==> config.mk <==
export PLATFORM = asap7
export DESIGN_NAME = digi_ota_array
export DESIGN_NICKNAME = d
export VERILOG_FILES = /design/src/rtl/digi_ota_pkg.sv /design/src/rtl/digi_ota_chan.sv /design/src/rtl/digi_ota_array.sv
export SDC_FILE = /design/constraint.sdc
export NUM_CORES = 1
export LEC_CHECK = 0
export ABC_AREA = 1
export BUFFER_PORTS_ARGS = -buffer_cell BUFx3_ASAP7_75t_R
export CAP_MARGIN = 20
export CORE_MARGIN = 2
export CORE_UTILIZATION = 56
export CORNER = TC
export CTS_CLUSTER_DIAMETER = 5
export DETAILED_ROUTE_END_ITERATION = 8
export PLACE_DENSITY_LB_ADDON = 0.15
export SLEW_MARGIN = 10
export SYNTH_ARGS = -nofsm -noshare
export SYNTH_HDL_FRONTEND = slang
export SYNTH_SLANG_ARGS = --single-unit
==> constraint.sdc <==
# times in ps, capacitances in fF
create_clock -name clk -period 300 [get_ports clk]
set_input_delay 75 -clock clk [delete_from_list [all_inputs] [get_ports clk]]
set_output_delay 75 -clock clk [all_outputs]
set_load 5 [all_outputs]
==> src/rtl/digi_ota_pkg.sv <==
// -----------------------------------------------------------------------------
// digi_ota_pkg
// Shared definitions for the digital OTA channel array: the mode encoding,
// the channel output state machine states and the per-sample input class.
// Also provides the helper that turns a synchronized (vip, vin) pair into
// an input class.
// -----------------------------------------------------------------------------
package digi_ota_pkg;

  // Operating mode encoding; 2'b11 is reserved and decodes as LATCH
  localparam logic [1:0] MODE_LATCH = 2'b00;
  localparam logic [1:0] MODE_TRI   = 2'b01;
  localparam logic [1:0] MODE_INTEG = 2'b10;

  // Channel output states: {out, oe} pairs are all distinct, so any state
  // change is also a visible output change
  typedef enum logic [1:0] {
    ST_FLOAT  = 2'b00,
    ST_DRV_LO = 2'b01,
    ST_DRV_HI = 2'b11
  } chanState_e;

  // Per-sample comparison result
  typedef enum logic [1:0] {
    CLS_EQ = 2'b00,
    CLS_UP = 2'b01,
    CLS_DN = 2'b10
  } inClass_e;

  function automatic inClass_e classify(input logic p, input logic n);
    if (p == n) return CLS_EQ;
    return p ? CLS_UP : CLS_DN;
  endfunction

endpackage

==> src/rtl/digi_ota_chan.sv <==
// -----------------------------------------------------------------------------
// digi_ota_chan
// One OTA channel: 2-flop synchronizers on vip/vin, a run-length filter that
// accepts a class after FILT identical samples, a saturating integrator, the
// three-state output FSM and a registered change pulse.
//
// Ports
//   clk, rst_n   clock, asynchronous active-low reset
//   clear_i      idle request (mode change or block disabled): float output,
//                drop filter history, recentre the integrator
//   mode_i       operating mode (see digi_ota_pkg)
//   vip_i, vin_i asynchronous comparator inputs
//   out_o, oe_o  output value and drive enable
//   chg_o        one-cycle pulse when out_o/oe_o change
// -----------------------------------------------------------------------------
module digi_ota_chan
  import digi_ota_pkg::*;
#(
  parameter int FILT  = 2,
  parameter int ACC_W = 6,
  parameter int HYST  = 4
) (
  input  logic       clk,
  input  logic       rst_n,
  input  logic       clear_i,
  input  logic [1:0] mode_i,
  input  logic       vip_i,
  input  logic       vin_i,
  output logic       out_o,
  output logic       oe_o,
  output logic       chg_o
);

  localparam int                 CNT_W    = $clog2(FILT + 1);
  localparam logic [CNT_W-1:0]   FILT_CNT = CNT_W'(FILT);
  localparam logic [ACC_W-1:0]   MID      = ACC_W'(1) << (ACC_W - 1);
  localparam logic [ACC_W-1:0]   ACC_MAX  = '1;
  localparam logic [ACC_W-1:0]   THR_HI   = MID + ACC_W'(HYST);
  localparam logic [ACC_W-1:0]   THR_LO   = MID - ACC_W'(HYST);

  logic [1:0]       vipSync_q, vinSync_q;
  inClass_e         sampleCls;
  inClass_e         runCls_q, runCls_d;
  logic [CNT_W-1:0] runCnt_q, runCnt_d;
  logic [ACC_W-1:0] acc_q, acc_d;
  chanState_e       state_q, state_d;
  logic             chg_q;
  logic             accepted;

  assign sampleCls = classify(vipSync_q[1], vinSync_q[1]);

  // The decision uses the registered run count, so an accepted class acts one
  // edge after the count saturates; this gives FILT+2 edges of total latency.
  assign accepted = (runCnt_q == FILT_CNT);

  // Next-state logic: filter run tracking, integrator and output FSM.
  // The integrator thresholds look at the registered accumulator value.
  always_comb begin
    runCls_d = runCls_q;
    runCnt_d = runCnt_q;
    acc_d    = acc_q;
    state_d  = state_q;
    if (clear_i) begin
      runCnt_d = '0;
      acc_d    = MID;
      state_d  = ST_FLOAT;
    end else begin
      // A count of zero means no history, so the first sample always starts a run
      if ((runCnt_q != '0) && (sampleCls == runCls_q)) begin
        if (!accepted) runCnt_d = runCnt_q + CNT_W'(1);
      end else begin
        runCls_d = sampleCls;
        runCnt_d = CNT_W'(1);
      end
      case (mode_i)
        MODE_INTEG: begin
          if ((sampleCls == CLS_UP) && (acc_q != ACC_MAX)) acc_d = acc_q + ACC_W'(1);
          else if ((sampleCls == CLS_DN) && (acc_q != '0)) acc_d = acc_q - ACC_W'(1);
          if (acc_q >= THR_HI)      state_d = ST_DRV_HI;
          else if (acc_q <= THR_LO) state_d = ST_DRV_LO;
        end
        MODE_TRI: begin
          if (accepted) begin
            case (runCls_q)
              CLS_UP:  state_d = ST_DRV_HI;
              CLS_DN:  state_d = ST_DRV_LO;
              default: state_d = ST_FLOAT;
            endcase
          end
        end
        default: begin
          if (accepted) begin
            case (runCls_q)
              CLS_UP:  state_d = ST_DRV_HI;
              CLS_DN:  state_d = ST_DRV_LO;
              default: state_d = state_q;
            endcase
          end
        end
      endcase
    end
  end

  // State registers; synchronizers keep sampling even while the channel is
  // held idle so that data is already settled when operation resumes.
  always_ff @(posedge clk or negedge rst_n) begin
    if (!rst_n) begin
      vipSync_q <= '0;
      vinSync_q <= '0;
      runCls_q  <= CLS_EQ;
      runCnt_q  <= '0;
      acc_q     <= MID;
      state_q   <= ST_FLOAT;
      chg_q     <= 1'b0;
    end else begin
      vipSync_q <= {vipSync_q[0], vip_i};
      vinSync_q <= {vinSync_q[0], vin_i};
      runCls_q  <= runCls_d;
      runCnt_q  <= runCnt_d;
      acc_q     <= acc_d;
      state_q   <= state_d;
      chg_q     <= (state_d != state_q);
    end
  end

  assign out_o = (state_q == ST_DRV_HI);
  assign oe_o  = (state_q != ST_FLOAT);
  assign chg_o = chg_q;

endmodule

==> src/rtl/digi_ota_array.sv <==
// -----------------------------------------------------------------------------
// digi_ota_array
// Array of CH independent digital OTA channels sharing one mode and enable.
// The top only detects mode changes and gates the enable; every channel does
// its own synchronizing, filtering, integrating and output decoding.
//
// Ports
//   clk, rst_n    clock, asynchronous active-low reset
//   ena           block enable; low holds every channel idle
//   mode          00 LATCH, 01 TRISTATE, 10 INTEGRATE, 11 as LATCH
//   vip, vin      per-channel asynchronous comparator inputs
//   out, out_oe   per-channel output value and drive enable
//   chg           per-channel one-cycle change pulse
// -----------------------------------------------------------------------------
module digi_ota_array #(
  parameter int CH    = 4,
  parameter int FILT  = 2,
  parameter int ACC_W = 6,
  parameter int HYST  = 4
) (
  input  logic          clk,
  input  logic          rst_n,
  input  logic          ena,
  input  logic [1:0]    mode,
  input  logic [CH-1:0] vip,
  input  logic [CH-1:0] vin,
  output logic [CH-1:0] out,
  output logic [CH-1:0] out_oe,
  output logic [CH-1:0] chg
);

  logic [1:0] prevMode_q;
  logic       idle;

  // Previous mode resets to LATCH; a differing mode at reset release only
  // floats channels that are already floating, so no change pulse results.
  always_ff @(posedge clk or negedge rst_n) begin
    if (!rst_n) prevMode_q <= 2'b00;
    else        prevMode_q <= mode;
  end

  assign idle = !ena || (mode != prevMode_q);

  for (genvar g = 0; g < CH; g++) begin : gChan
    digi_ota_chan #(
      .FILT (FILT),
      .ACC_W(ACC_W),
      .HYST (HYST)
    ) uChan (
      .clk    (clk),
      .rst_n  (rst_n),
      .clear_i(idle),
      .mode_i (mode),
      .vip_i  (vip[g]),
      .vin_i  (vin[g]),
      .out_o  (out[g]),
      .oe_o   (out_oe[g]),
      .chg_o  (chg[g])
    );
  end

endmodule

Yosys cells after proc, flatten, opt, wreduce, memory -nomap -nowiden. Cells that the tools add are included. W data, S select, Z words.

Register bits: 70. Bits in latches: 0. RAM bits: 0. ROM bits: 0. Input bits: 13. Logic and storage cells: 216. Memories: 0.

$add $sub $neg: 12. $mul: 0. Divide/modulo/power cells: 0. $lt $le $gt $ge: 8. Equal/unequal tests: 47. Shift-type cells: 0. Mux-type cells: 76. Bitwise logic cells: 5. Reduce and logical (&&, ||, !) cells: 39.

Operators by type and width (number): $mux W6 (16); $mux W2 (44); $pmux W2 S2 (12); $eq A2 B2 Y1 const B (17); $add A6 B1 Y6 const B (4); $ge A6 B6 Y1 const B (4); $le A6 B5 Y1 const B (4); $ne A6 B6 Y1 const B (4); $reduce_bool A6 Y1 (4); $sub A6 B1 Y6 const B (4); $eq A2 B1 Y1 const B (9); $reduce_bool A2 Y1 (9); $reduce_and A2 Y1 (8); $logic_and A1 B1 Y1 (12); $reduce_bool A3 Y1 (4); $ne A2 B2 Y1 (5); $add A2 B1 Y2 const B (4); $eq A2 B2 Y1 (4); $ne A3 B2 Y1 const B (2); $ne A3 B3 Y1 const B (2); $not A1 Y1 (5); $eq A1 B1 Y1 (4); $mux W1 (4); $logic_not A1 Y1 (1); $logic_or A1 B1 Y1 (1).

Longest topological paths before layout. Gate-level depths: netlist (run 1).

Depth in word-level cells: 9. Gate-level depth with buffers: 10.

By module. From an unflattened synthesis (run 1), not the netlist that was laid out.

Cells, all modules: 514. Area, all modules: 70.246 um^2.

By module, submodules not included: digi_ota_chan at gChan[1].uChan ... (times used 3, cells an instance 120, area an instance 16.650 um^2, sequential area each 6.444 um^2); digi_ota_chan at gChan[0].uChan (times used 1, cells an instance 148, area an instance 18.881 um^2, sequential area each 6.444 um^2); digi_ota_array (times used 1, cells an instance 6, area an instance 1.414 um^2, sequential area each 0.758 um^2).

Worst setup path after synthesis (run 1). Ideal clock, no wire load.

Path kind: reg2reg. Start: register gChan[3].uChan.acc_q[2]. End: register gChan[3].uChan.acc_q[4]. Library setup time: 24.0 ps. Data arrival time: 289.0 ps. Data required time: 276.0 ps. Path slack: -13.0 ps. Cell stages (with the launch flop): 11. Buffers on the path: 0. Cells stage by stage: DFFASRHQNx1 INVx1 AND3x1 AOI21x1 INVx2 FAx1 INVx1 NAND2x1 OAI21x1 XOR2x1 OAI21x1.

Word-level cells in the longest chain between the ends: 5. Elaborated cells between the ends (all ways): 12. Classes of those cells: add/sub: 2; eq/ne: 1; mux: 4; reduce/logical: 5.

RTL lines: start: declaration (RTL line digi_ota_chan.sv:45) `logic [ACC_W-1:0] acc_q, acc_d;`; start signal: assignment (RTL line digi_ota_chan.sv:112) `acc_q <= MID;`; start signal: assignment (RTL line digi_ota_chan.sv:120) `acc_q <= acc_d;`; $sub A6 B1 Y6 / $ne A6 B6 Y1 (equally long branches) (RTL line digi_ota_chan.sv:78, digi_ota_chan.sv:77); $mux W6 / $logic_and A1 B1 Y1 (equally long branches) (RTL line digi_ota_chan.sv:78, digi_ota_chan.sv:77); $mux W6 (RTL line digi_ota_chan.sv:77) `if ((sampleCls == CLS_UP) && (acc_q != ACC_MAX)) acc_d = acc_q + ACC_W'(1);`; $mux W6 (RTL line digi_ota_chan.sv:75) `case (mode_i)`; $mux W6 (RTL line digi_ota_chan.sv:63) `if (clear_i) begin`.

Several ways; a longest one is shown, not always the timed one. The select of a mux whose other input is x is not followed. A chain may end at the register's enable or synchronous reset.

Worst setup path after layout (run 1).
Start: register gChan[1].uChan.acc_q[5]. End: register gChan[1].uChan.acc_q[3].

Word-level cells in the longest chain between the ends: 5. Elaborated cells between the ends (all ways): 9. Classes of those cells: eq/ne: 1; mux: 3; reduce/logical: 5.

RTL lines (RTL line): start: declaration (digi_ota_chan.sv:45); start signal: assignment (digi_ota_chan.sv:112); start signal: assignment (digi_ota_chan.sv:120); $ne A6 B6 Y1 (digi_ota_chan.sv:77); $logic_and A1 B1 Y1 (digi_ota_chan.sv:77); $mux W6 (digi_ota_chan.sv:77); $mux W6 (digi_ota_chan.sv:75); $mux W6 (digi_ota_chan.sv:63).

Several ways; a longest one is shown, not always the timed one. The select of a mux whose other input is x is not followed.

==> results of run 1 <==
-- per-layer routing --
metal  routed length (µm)  track usage, %  vias up
M1                      -               -     1807
M2                    417            13.6     2517
M3                    614            13.7      173
M4                     77            1.50       24
M5                     28            1.99        0
M6                      0               0        0
M7                      0               0        -
-- final timing paths --
check	endpoint	depth (start not counted)	slack (ps)	startpoint
setup / recovery	gChan[1].uChan.acc_q[3]	8	9	gChan[1].uChan.acc_q[5]
hold / removal	gChan[1].uChan.vipSync_q[0]	1	9	vip[1]
setup reg to reg	gChan[1].uChan.acc_q[3]	8	9	gChan[1].uChan.acc_q[5]
hold reg to reg	gChan[2].uChan.vipSync_q[1]	1	43	gChan[2].uChan.vipSync_q[0]
max in group asynchronous	gChan[3].uChan.acc_q[1]	2	200	rst_n
min in group asynchronous	gChan[2].uChan.acc_q[1]	1	19	rst_n
-- registers in the layout, indices dropped and copies added (netlist names) --
| signal | count |
|---|---|
| gChan.uChan.acc_q | 24 |
| gChan.uChan.runCnt_q | 8 |
| gChan.uChan.vinSync_q | 8 |
| gChan.uChan.vipSync_q | 8 |
| gChan.uChan.chg_o | 4 |
| gChan.uChan.runCls_q | 8 |
| gChan.uChan.state_q | 8 |
| prevMode_q | 2 |
-- cell type report --
| cell class | instances | area, µm² |
|---|---|---|
| tap | 80 | 2.33 |
| clock inverter | 2 | 0.160 |
| tie | 70 | 3.06 |
| fill | 657 | 36.1 |
| sequential | 70 | 26.5 |
| clock buffer | 14 | 1.62 |
| multi-input combinational | 321 | 35.6 |
| inverter | 102 | 4.87 |
| timing repair buffer | 91 | 8.14 |
-- cells in the final DEF, fill, tap and decap left out, drive strengths merged, types with 6 or more instances in the layout --
master	instances
AND2	23
AND3	14
AO21	33
AOI21	29
BUF	105
DFFASRHQN	70
INV	104
NAND2	56
NOR2	42
OA21	17
OA211	6
OAI21	23
OAI22	8
OR3	11
TIEHI	70
XNOR2	8
XOR2	35
-- metrics by stage --
step                      worst slack (ps)  setup TNS (ps)
after floorplan                      -8.52           -8.52
after global placement               -8.67           -48.9
after detailed placement             -14.7            -103
after CTS                             2.42               0
after global routing                -0.405          -0.405
final                                 8.96               0
-- logic make-up (layout without fill, tap and decap cells) --
logic type	count (synthesis)	in the layout	share of synthesized area, %
XOR/XNOR	43	43	10.2
AO/OA/AOI/OAI	122	122	19.8
buffers and inverters	118	209	8.83
AND/OR/NAND/NOR	152	152	20.9
other	1	70	0.0641
flip-flops	70	70	38.9
adder cells (fa/ha/maj)	4	4	1.20
-- power groups by stage --
stage / Sequential [µW] / Clock, µW / Combinational (µW)
after global placement: 225 / 0 / 166
after CTS: 220 / 197 / 168
final: 220 / 195 / 169
after detailed placement: 225 / 0 / 168
after floorplan: 224 / 0 / 133
after global routing: 221 / 206 / 178
-- what timing repair did --
| action | 4_1_cts | 5_1_grt |
|---|---|---|
| setup buffers | 0 | 5 |
| hold endpoints to repair | 0 | 0 |
| gates resized for setup | 0 | 2 |
| endpoints found under the setup margin | 0 | 7 |
==> results.md, run 1 <==
- Final Util: about 70%
- Most used DFF post-synth: DFFASRHQNx1
- Netlist Area Pre-Place: 68.2 µm²
- DRT iter0 DRCs: 106
- Critical path launch point type: register
- First-pass GRT wire length: roughly 1.9 mm
- Post-synth top area cell: DFFASRHQNx1
- Die Span Y: ~15 µm
- Routed WL: approximately 1.1 mm
- Power Density: roughly 7100 mW/mm²
- Clk buf depth: 2
- CP max FO: 6
- Status: completed
- Finished Layout Cells: 750
- # IOs: 25
- DP HPWL: around 930 µm
- Post-CTS Hold Buffers: 0
- Gpl congestion: 0.550
- CP arrival: 337 ps
- Area Overhead vs Synth: 20.7%
- Antenna cells: 0
- Setup CP Type: reg2reg
- Drt wl/cell: about 1.5 µm
- Post-synthesis sequential area ratio: 38.9%
- RSZ-0062 raised after global routing: yes
- CTS tree: built
- Leading cell types by count after synthesis: INVx1, DFFASRHQNx1, NAND2x1
- Largest net degree at the start of global routing: between 40 and 50
- YS warnings: 1
- Maximum capacitance violations: 0
- Switching Fraction: roughly a third
- Die area: ~230 µm²
- Sequential power share: between 30 and 40%
- P_sw: roughly 200 µW
- Total track usage: approximately 6.4%
- Worst path cell trace: BUFx3 > INVx1 > OR3x1 > OA21x2 > OR3x2 > NAND2x2 > AND2x2 > AO21x2
- Root Buffer: BUFx4
- Tcrit/Tclk final: between 90% and 100%
- Worst Tran Pin Value: 145 ps
- Fraction of registers with async set/reset: 100%
- Number of cell rows: 40
- CP required: around 350 ps
- CORE AREA: between 100 and 150 µm²
- TritonCTS buffer count: 9
- Share of layout cells above drive strength 1: between 30 and 40%
- Final nets: 682
- Via density: 6.03
- Yosys cell types: 35
- Min Hold Slack: 9.15 ps
- Slew HR: approximately 55%
- Drt drc: 0
- Setup crit end kind: register
- Sink Count: 70
- Logic gate share of total power: about 29%
- Synth Instances: 510
- Placed Instance Area: ~80 µm²
- # H-tree levels: 3
- Int Pwr: about 380 µW
- Setup Skew: ~3.9 ps
- Antenna viol nets, final: 0
- Placed Instances: ~730
- CP Buf/Inv Count: 2
- Worst path max stage delay: 70 ps
- Clk slew on worst S/H paths: around 22 ps
- Hold crit path type: in2reg
- Top cell type's share of synthesized area: between 30 and 40%
- Total power: 583 µW
- Static leakage: a little over 0.07 µW
- Number of global-route vias before repair: ~4,400
- Yosys reg bits: 70
- Hold Fails Final Rpt: 0
- Slowest cell on crit path: DFFASRHQNx1
- Initial Utilization: just under 60%
- CP delay by family, top: simple AND/OR/NAND/NOR gates
- Count of input and output buffers: 24
- Synth top area cells: DFFASRHQNx1, XOR2x2, NAND2x1
- Drt pass-1 iters: 4
- Final global-route overflow total: 0
- Fin area: 82.3 µm²
- Die W: 15.0 µm
- Most numerous cell in the Yosys netlist: INVx1
- Fmax: roughly 3400 MHz
- Tmin final: a little under 300 ps
- Max IR drop VDD: ~3.6 mV
- Vias: 4,521
- Max Slew Vio Count: 0
- Power share of the clock group: between 30% and 40%
- Mean Syn Cell Area: 0.134 µm²
- Final Setup Violations: 0
- Worst-Skew Late Latency: between 60 and 70 ps
(Power assumes the default switching activity.)
==> run 2: changes to the inputs <==
--- a/config.mk
+++ b/config.mk
@@ -6,6 +6,7 @@
 export NUM_CORES = 1
 export LEC_CHECK = 0
 export ABC_AREA = 1
+export ABC_CLOCK_PERIOD_IN_PS = 300
 export BUFFER_PORTS_ARGS = -buffer_cell BUFx3_ASAP7_75t_R
 export CAP_MARGIN = 20
 export CORE_MARGIN = 2
@@ -14,6 +15,7 @@
 export CTS_CLUSTER_DIAMETER = 5
 export DETAILED_ROUTE_END_ITERATION = 8
 export PLACE_DENSITY_LB_ADDON = 0.15
+export RECOVER_POWER = 50
 export SLEW_MARGIN = 10
 export SYNTH_ARGS = -nofsm -noshare
 export SYNTH_HDL_FRONTEND = slang
==> results.md, run 2 (synthesized netlist as in run 1, its figures left out) <==
- Status: completed
- Tmin final: 291 ps (-0.00108 ps)
- Static leakage: 0.0700 µW (-0.73%)
- Hold Fails Final Rpt: 0 (unchanged)
- Total power: 582 µW (-0.21%)
- Drt wl/cell: 1.52 µm (unchanged)
- Root Buffer: BUFx4
- Routed WL: 1.14 mm (unchanged)
- Vias: 4,520 (-0.022%)
- Setup crit end kind: register
- CP required: 346 ps (about the same)
- Flop2flop setup slack: 9 ps (about the same)
- Sink Count: 70 (unchanged)
- Tcrit/Tclk final: 97.0% (about the same)
- Critical path launch point type: register
- Worst path max stage delay: 70 ps (about the same)
- Max Slew Vio Count: 0 (unchanged)
- Commonest non-fill, non-tap cells in the layout: INVx1, BUFx3, DFFASRHQNx1, TIEHIx1, NAND2x1
- Gpl congestion: 0.550 (unchanged)
- Worst-Skew Late Latency: 63 ps (about the same)
- First-pass GRT wire length: 1.93 mm (unchanged)
- Worst Tran Pin Value: 195 ps (+49.7 ps)
- Area of the multi-input gates: 35.6 µm² (unchanged)
- Fmax: 3440 MHz (about the same)
- Final Setup Violations: 0 (unchanged)
- Via density: 6.03 (about the same)
- Antenna cells: 0 (unchanged)
- Top reg by flops: gChan.uChan.acc_q
- Setup CP Type: reg2reg
- Initial Utilization: 57.6% (unchanged)
- Setup_tns: 0 ps (unchanged)
- DP HPWL: 933 µm (unchanged)
- Area Overhead vs Synth: 20.4%
- Slew HR: 39.0% (-16 points)
- # IOs: 25 (unchanged)
- Die area: 226 µm² (unchanged)
- Drt pass-1 iters: 4 (unchanged)
- Worst path cell trace: BUFx3 > INVx1 > OR3x1 > OA21x2 > OR3x2 > NAND2x2 > AND2x2 > AO21x2
- CP max FO: 6 (unchanged)
- DRT iter0 DRCs: 105 (-0.94%)
- Final global-route overflow total: 0 (unchanged)
- Storage element area: 26.5 µm² (unchanged)
- Count of input and output buffers: 24 (unchanged)
- Maximum capacitance violations: 0 (unchanged)
- Number of global-route vias before repair: 4,402 (unchanged)
- Setup Skew: 3.88 ps (unchanged)
- Post-CTS Hold Buffers: 0 (unchanged)
- Max IR drop VDD: 3.64 mV (about the same)
- Die W: 15.0 µm (unchanged)
- Number of cell rows: 40 (unchanged)
- CTS tree: built
- TritonCTS buffer count: 9 (unchanged)
- # H-tree levels: 3 (unchanged)
- CORE AREA: 118 µm² (unchanged)
- Max FFs per register: 24 (unchanged)
- Largest net degree at the start of global routing: 41 (unchanged)
- Hold crit path type: in2reg
- Commonest non-fill, non-tap cell in the layout: INVx1
- Drt drc: 0 (unchanged)
- Fillers: 659 (+0.30%)
- Share of layout cells above drive strength 1: 35.4% (unchanged)
- RSZ-0062 raised after global routing: yes
- Die Span Y: 15.0 µm (unchanged)
- Slowest cell on crit path: DFFASRHQNx1
- Final nets: 682 (unchanged)
- Clk buf depth: 2 (unchanged)
- Total track usage: 6.37% (unchanged)
- Power Density: 7090 mW/mm² (about the same)
- Antenna viol nets, final: 0 (unchanged)
- Clk slew on worst S/H paths: 22 ps (about the same)
- Min Hold Slack: 10.5 ps (+1.40 ps)
- CP arrival: 337 ps (about the same)
-- run 2: cell types whose count changed in the layout (fill, tap and decap cells not counted) --
cell,delta
BUFx2,+12
BUFx6f,-1
BUFx3,-11
-- run 2: through the flow --
stage	util, %	instances	setup slack, ps	instance area (µm²)
floorplan	-	579	-8.52	71.2
global placement	67.6	729	-8.67	80.1
detailed placement	67.6	729	-14.7	80.1
CTS	69.1	745	2.42	81.9
global route	69.3	750	-0.405	82.1
finish	69.3	750	8.96	82.1
-- run 2: repair_timing --
item | 4_1_cts | 5_1_grt
gates resized for setup | 0 | 2
endpoints found under the setup margin | 0 | 7
setup buffers | 0 | 5
-- run 2: metal layers --
metal | up-vias | track usage, % | wire length (µm)
M1 | 1807 | - | -
M2 | 2516 | 13.6 | 417
M3 | 173 | 13.7 | 614
M4 | 24 | 1.50 | 77
M5 | 0 | 1.99 | 28
M6 | 0 | 0 | 0
M7 | - | 0 | 0
-- run 2: critical path, delay by kind of cell (launching register included) --
kind | cells | cell delay [ps]
simple gates | 4 | 121
flops | 1 | 70
compound gates | 2 | 42
buf+inv | 2 | 38
-- run 2: path summary, 6_finish.rpt --
path,start,endpoint,depth (start not counted)
max,gChan[1].uChan.acc_q[5],gChan[1].uChan.acc_q[3],8
max in group asynchronous,rst_n,gChan[0].uChan.acc_q[1],2
min in group asynchronous,rst_n,gChan[2].uChan.acc_q[1],1
max reg2reg,gChan[1].uChan.acc_q[5],gChan[1].uChan.acc_q[3],8
min,vip[1],gChan[1].uChan.vipSync_q[0],1
min reg2reg,gChan[2].uChan.vipSync_q[0],gChan[2].uChan.vipSync_q[1],1
-- run 2: final cells by class --
cell class / count / share of cell area (%)
clock inverters: 2 / 0.195
tie cells: 70 / 3.73
clock buffers: 14 / 1.97
well taps: 80 / 2.84
repair buffers: 91 / 9.63
multi-input cells: 321 / 43.4
flip-flops and latches: 70 / 32.3
inverters: 102 / 5.93
-- run 2: power breakdown --
part / internal (µW) / switching, µW / leakage (µW)
clock: 99.1 / 95.5 / 0.00217
sequential: 204 / 15.4 / 0.0111
combinational: 79.3 / 88.5 / 0.0568
total: 383 / 199 / 0.0700
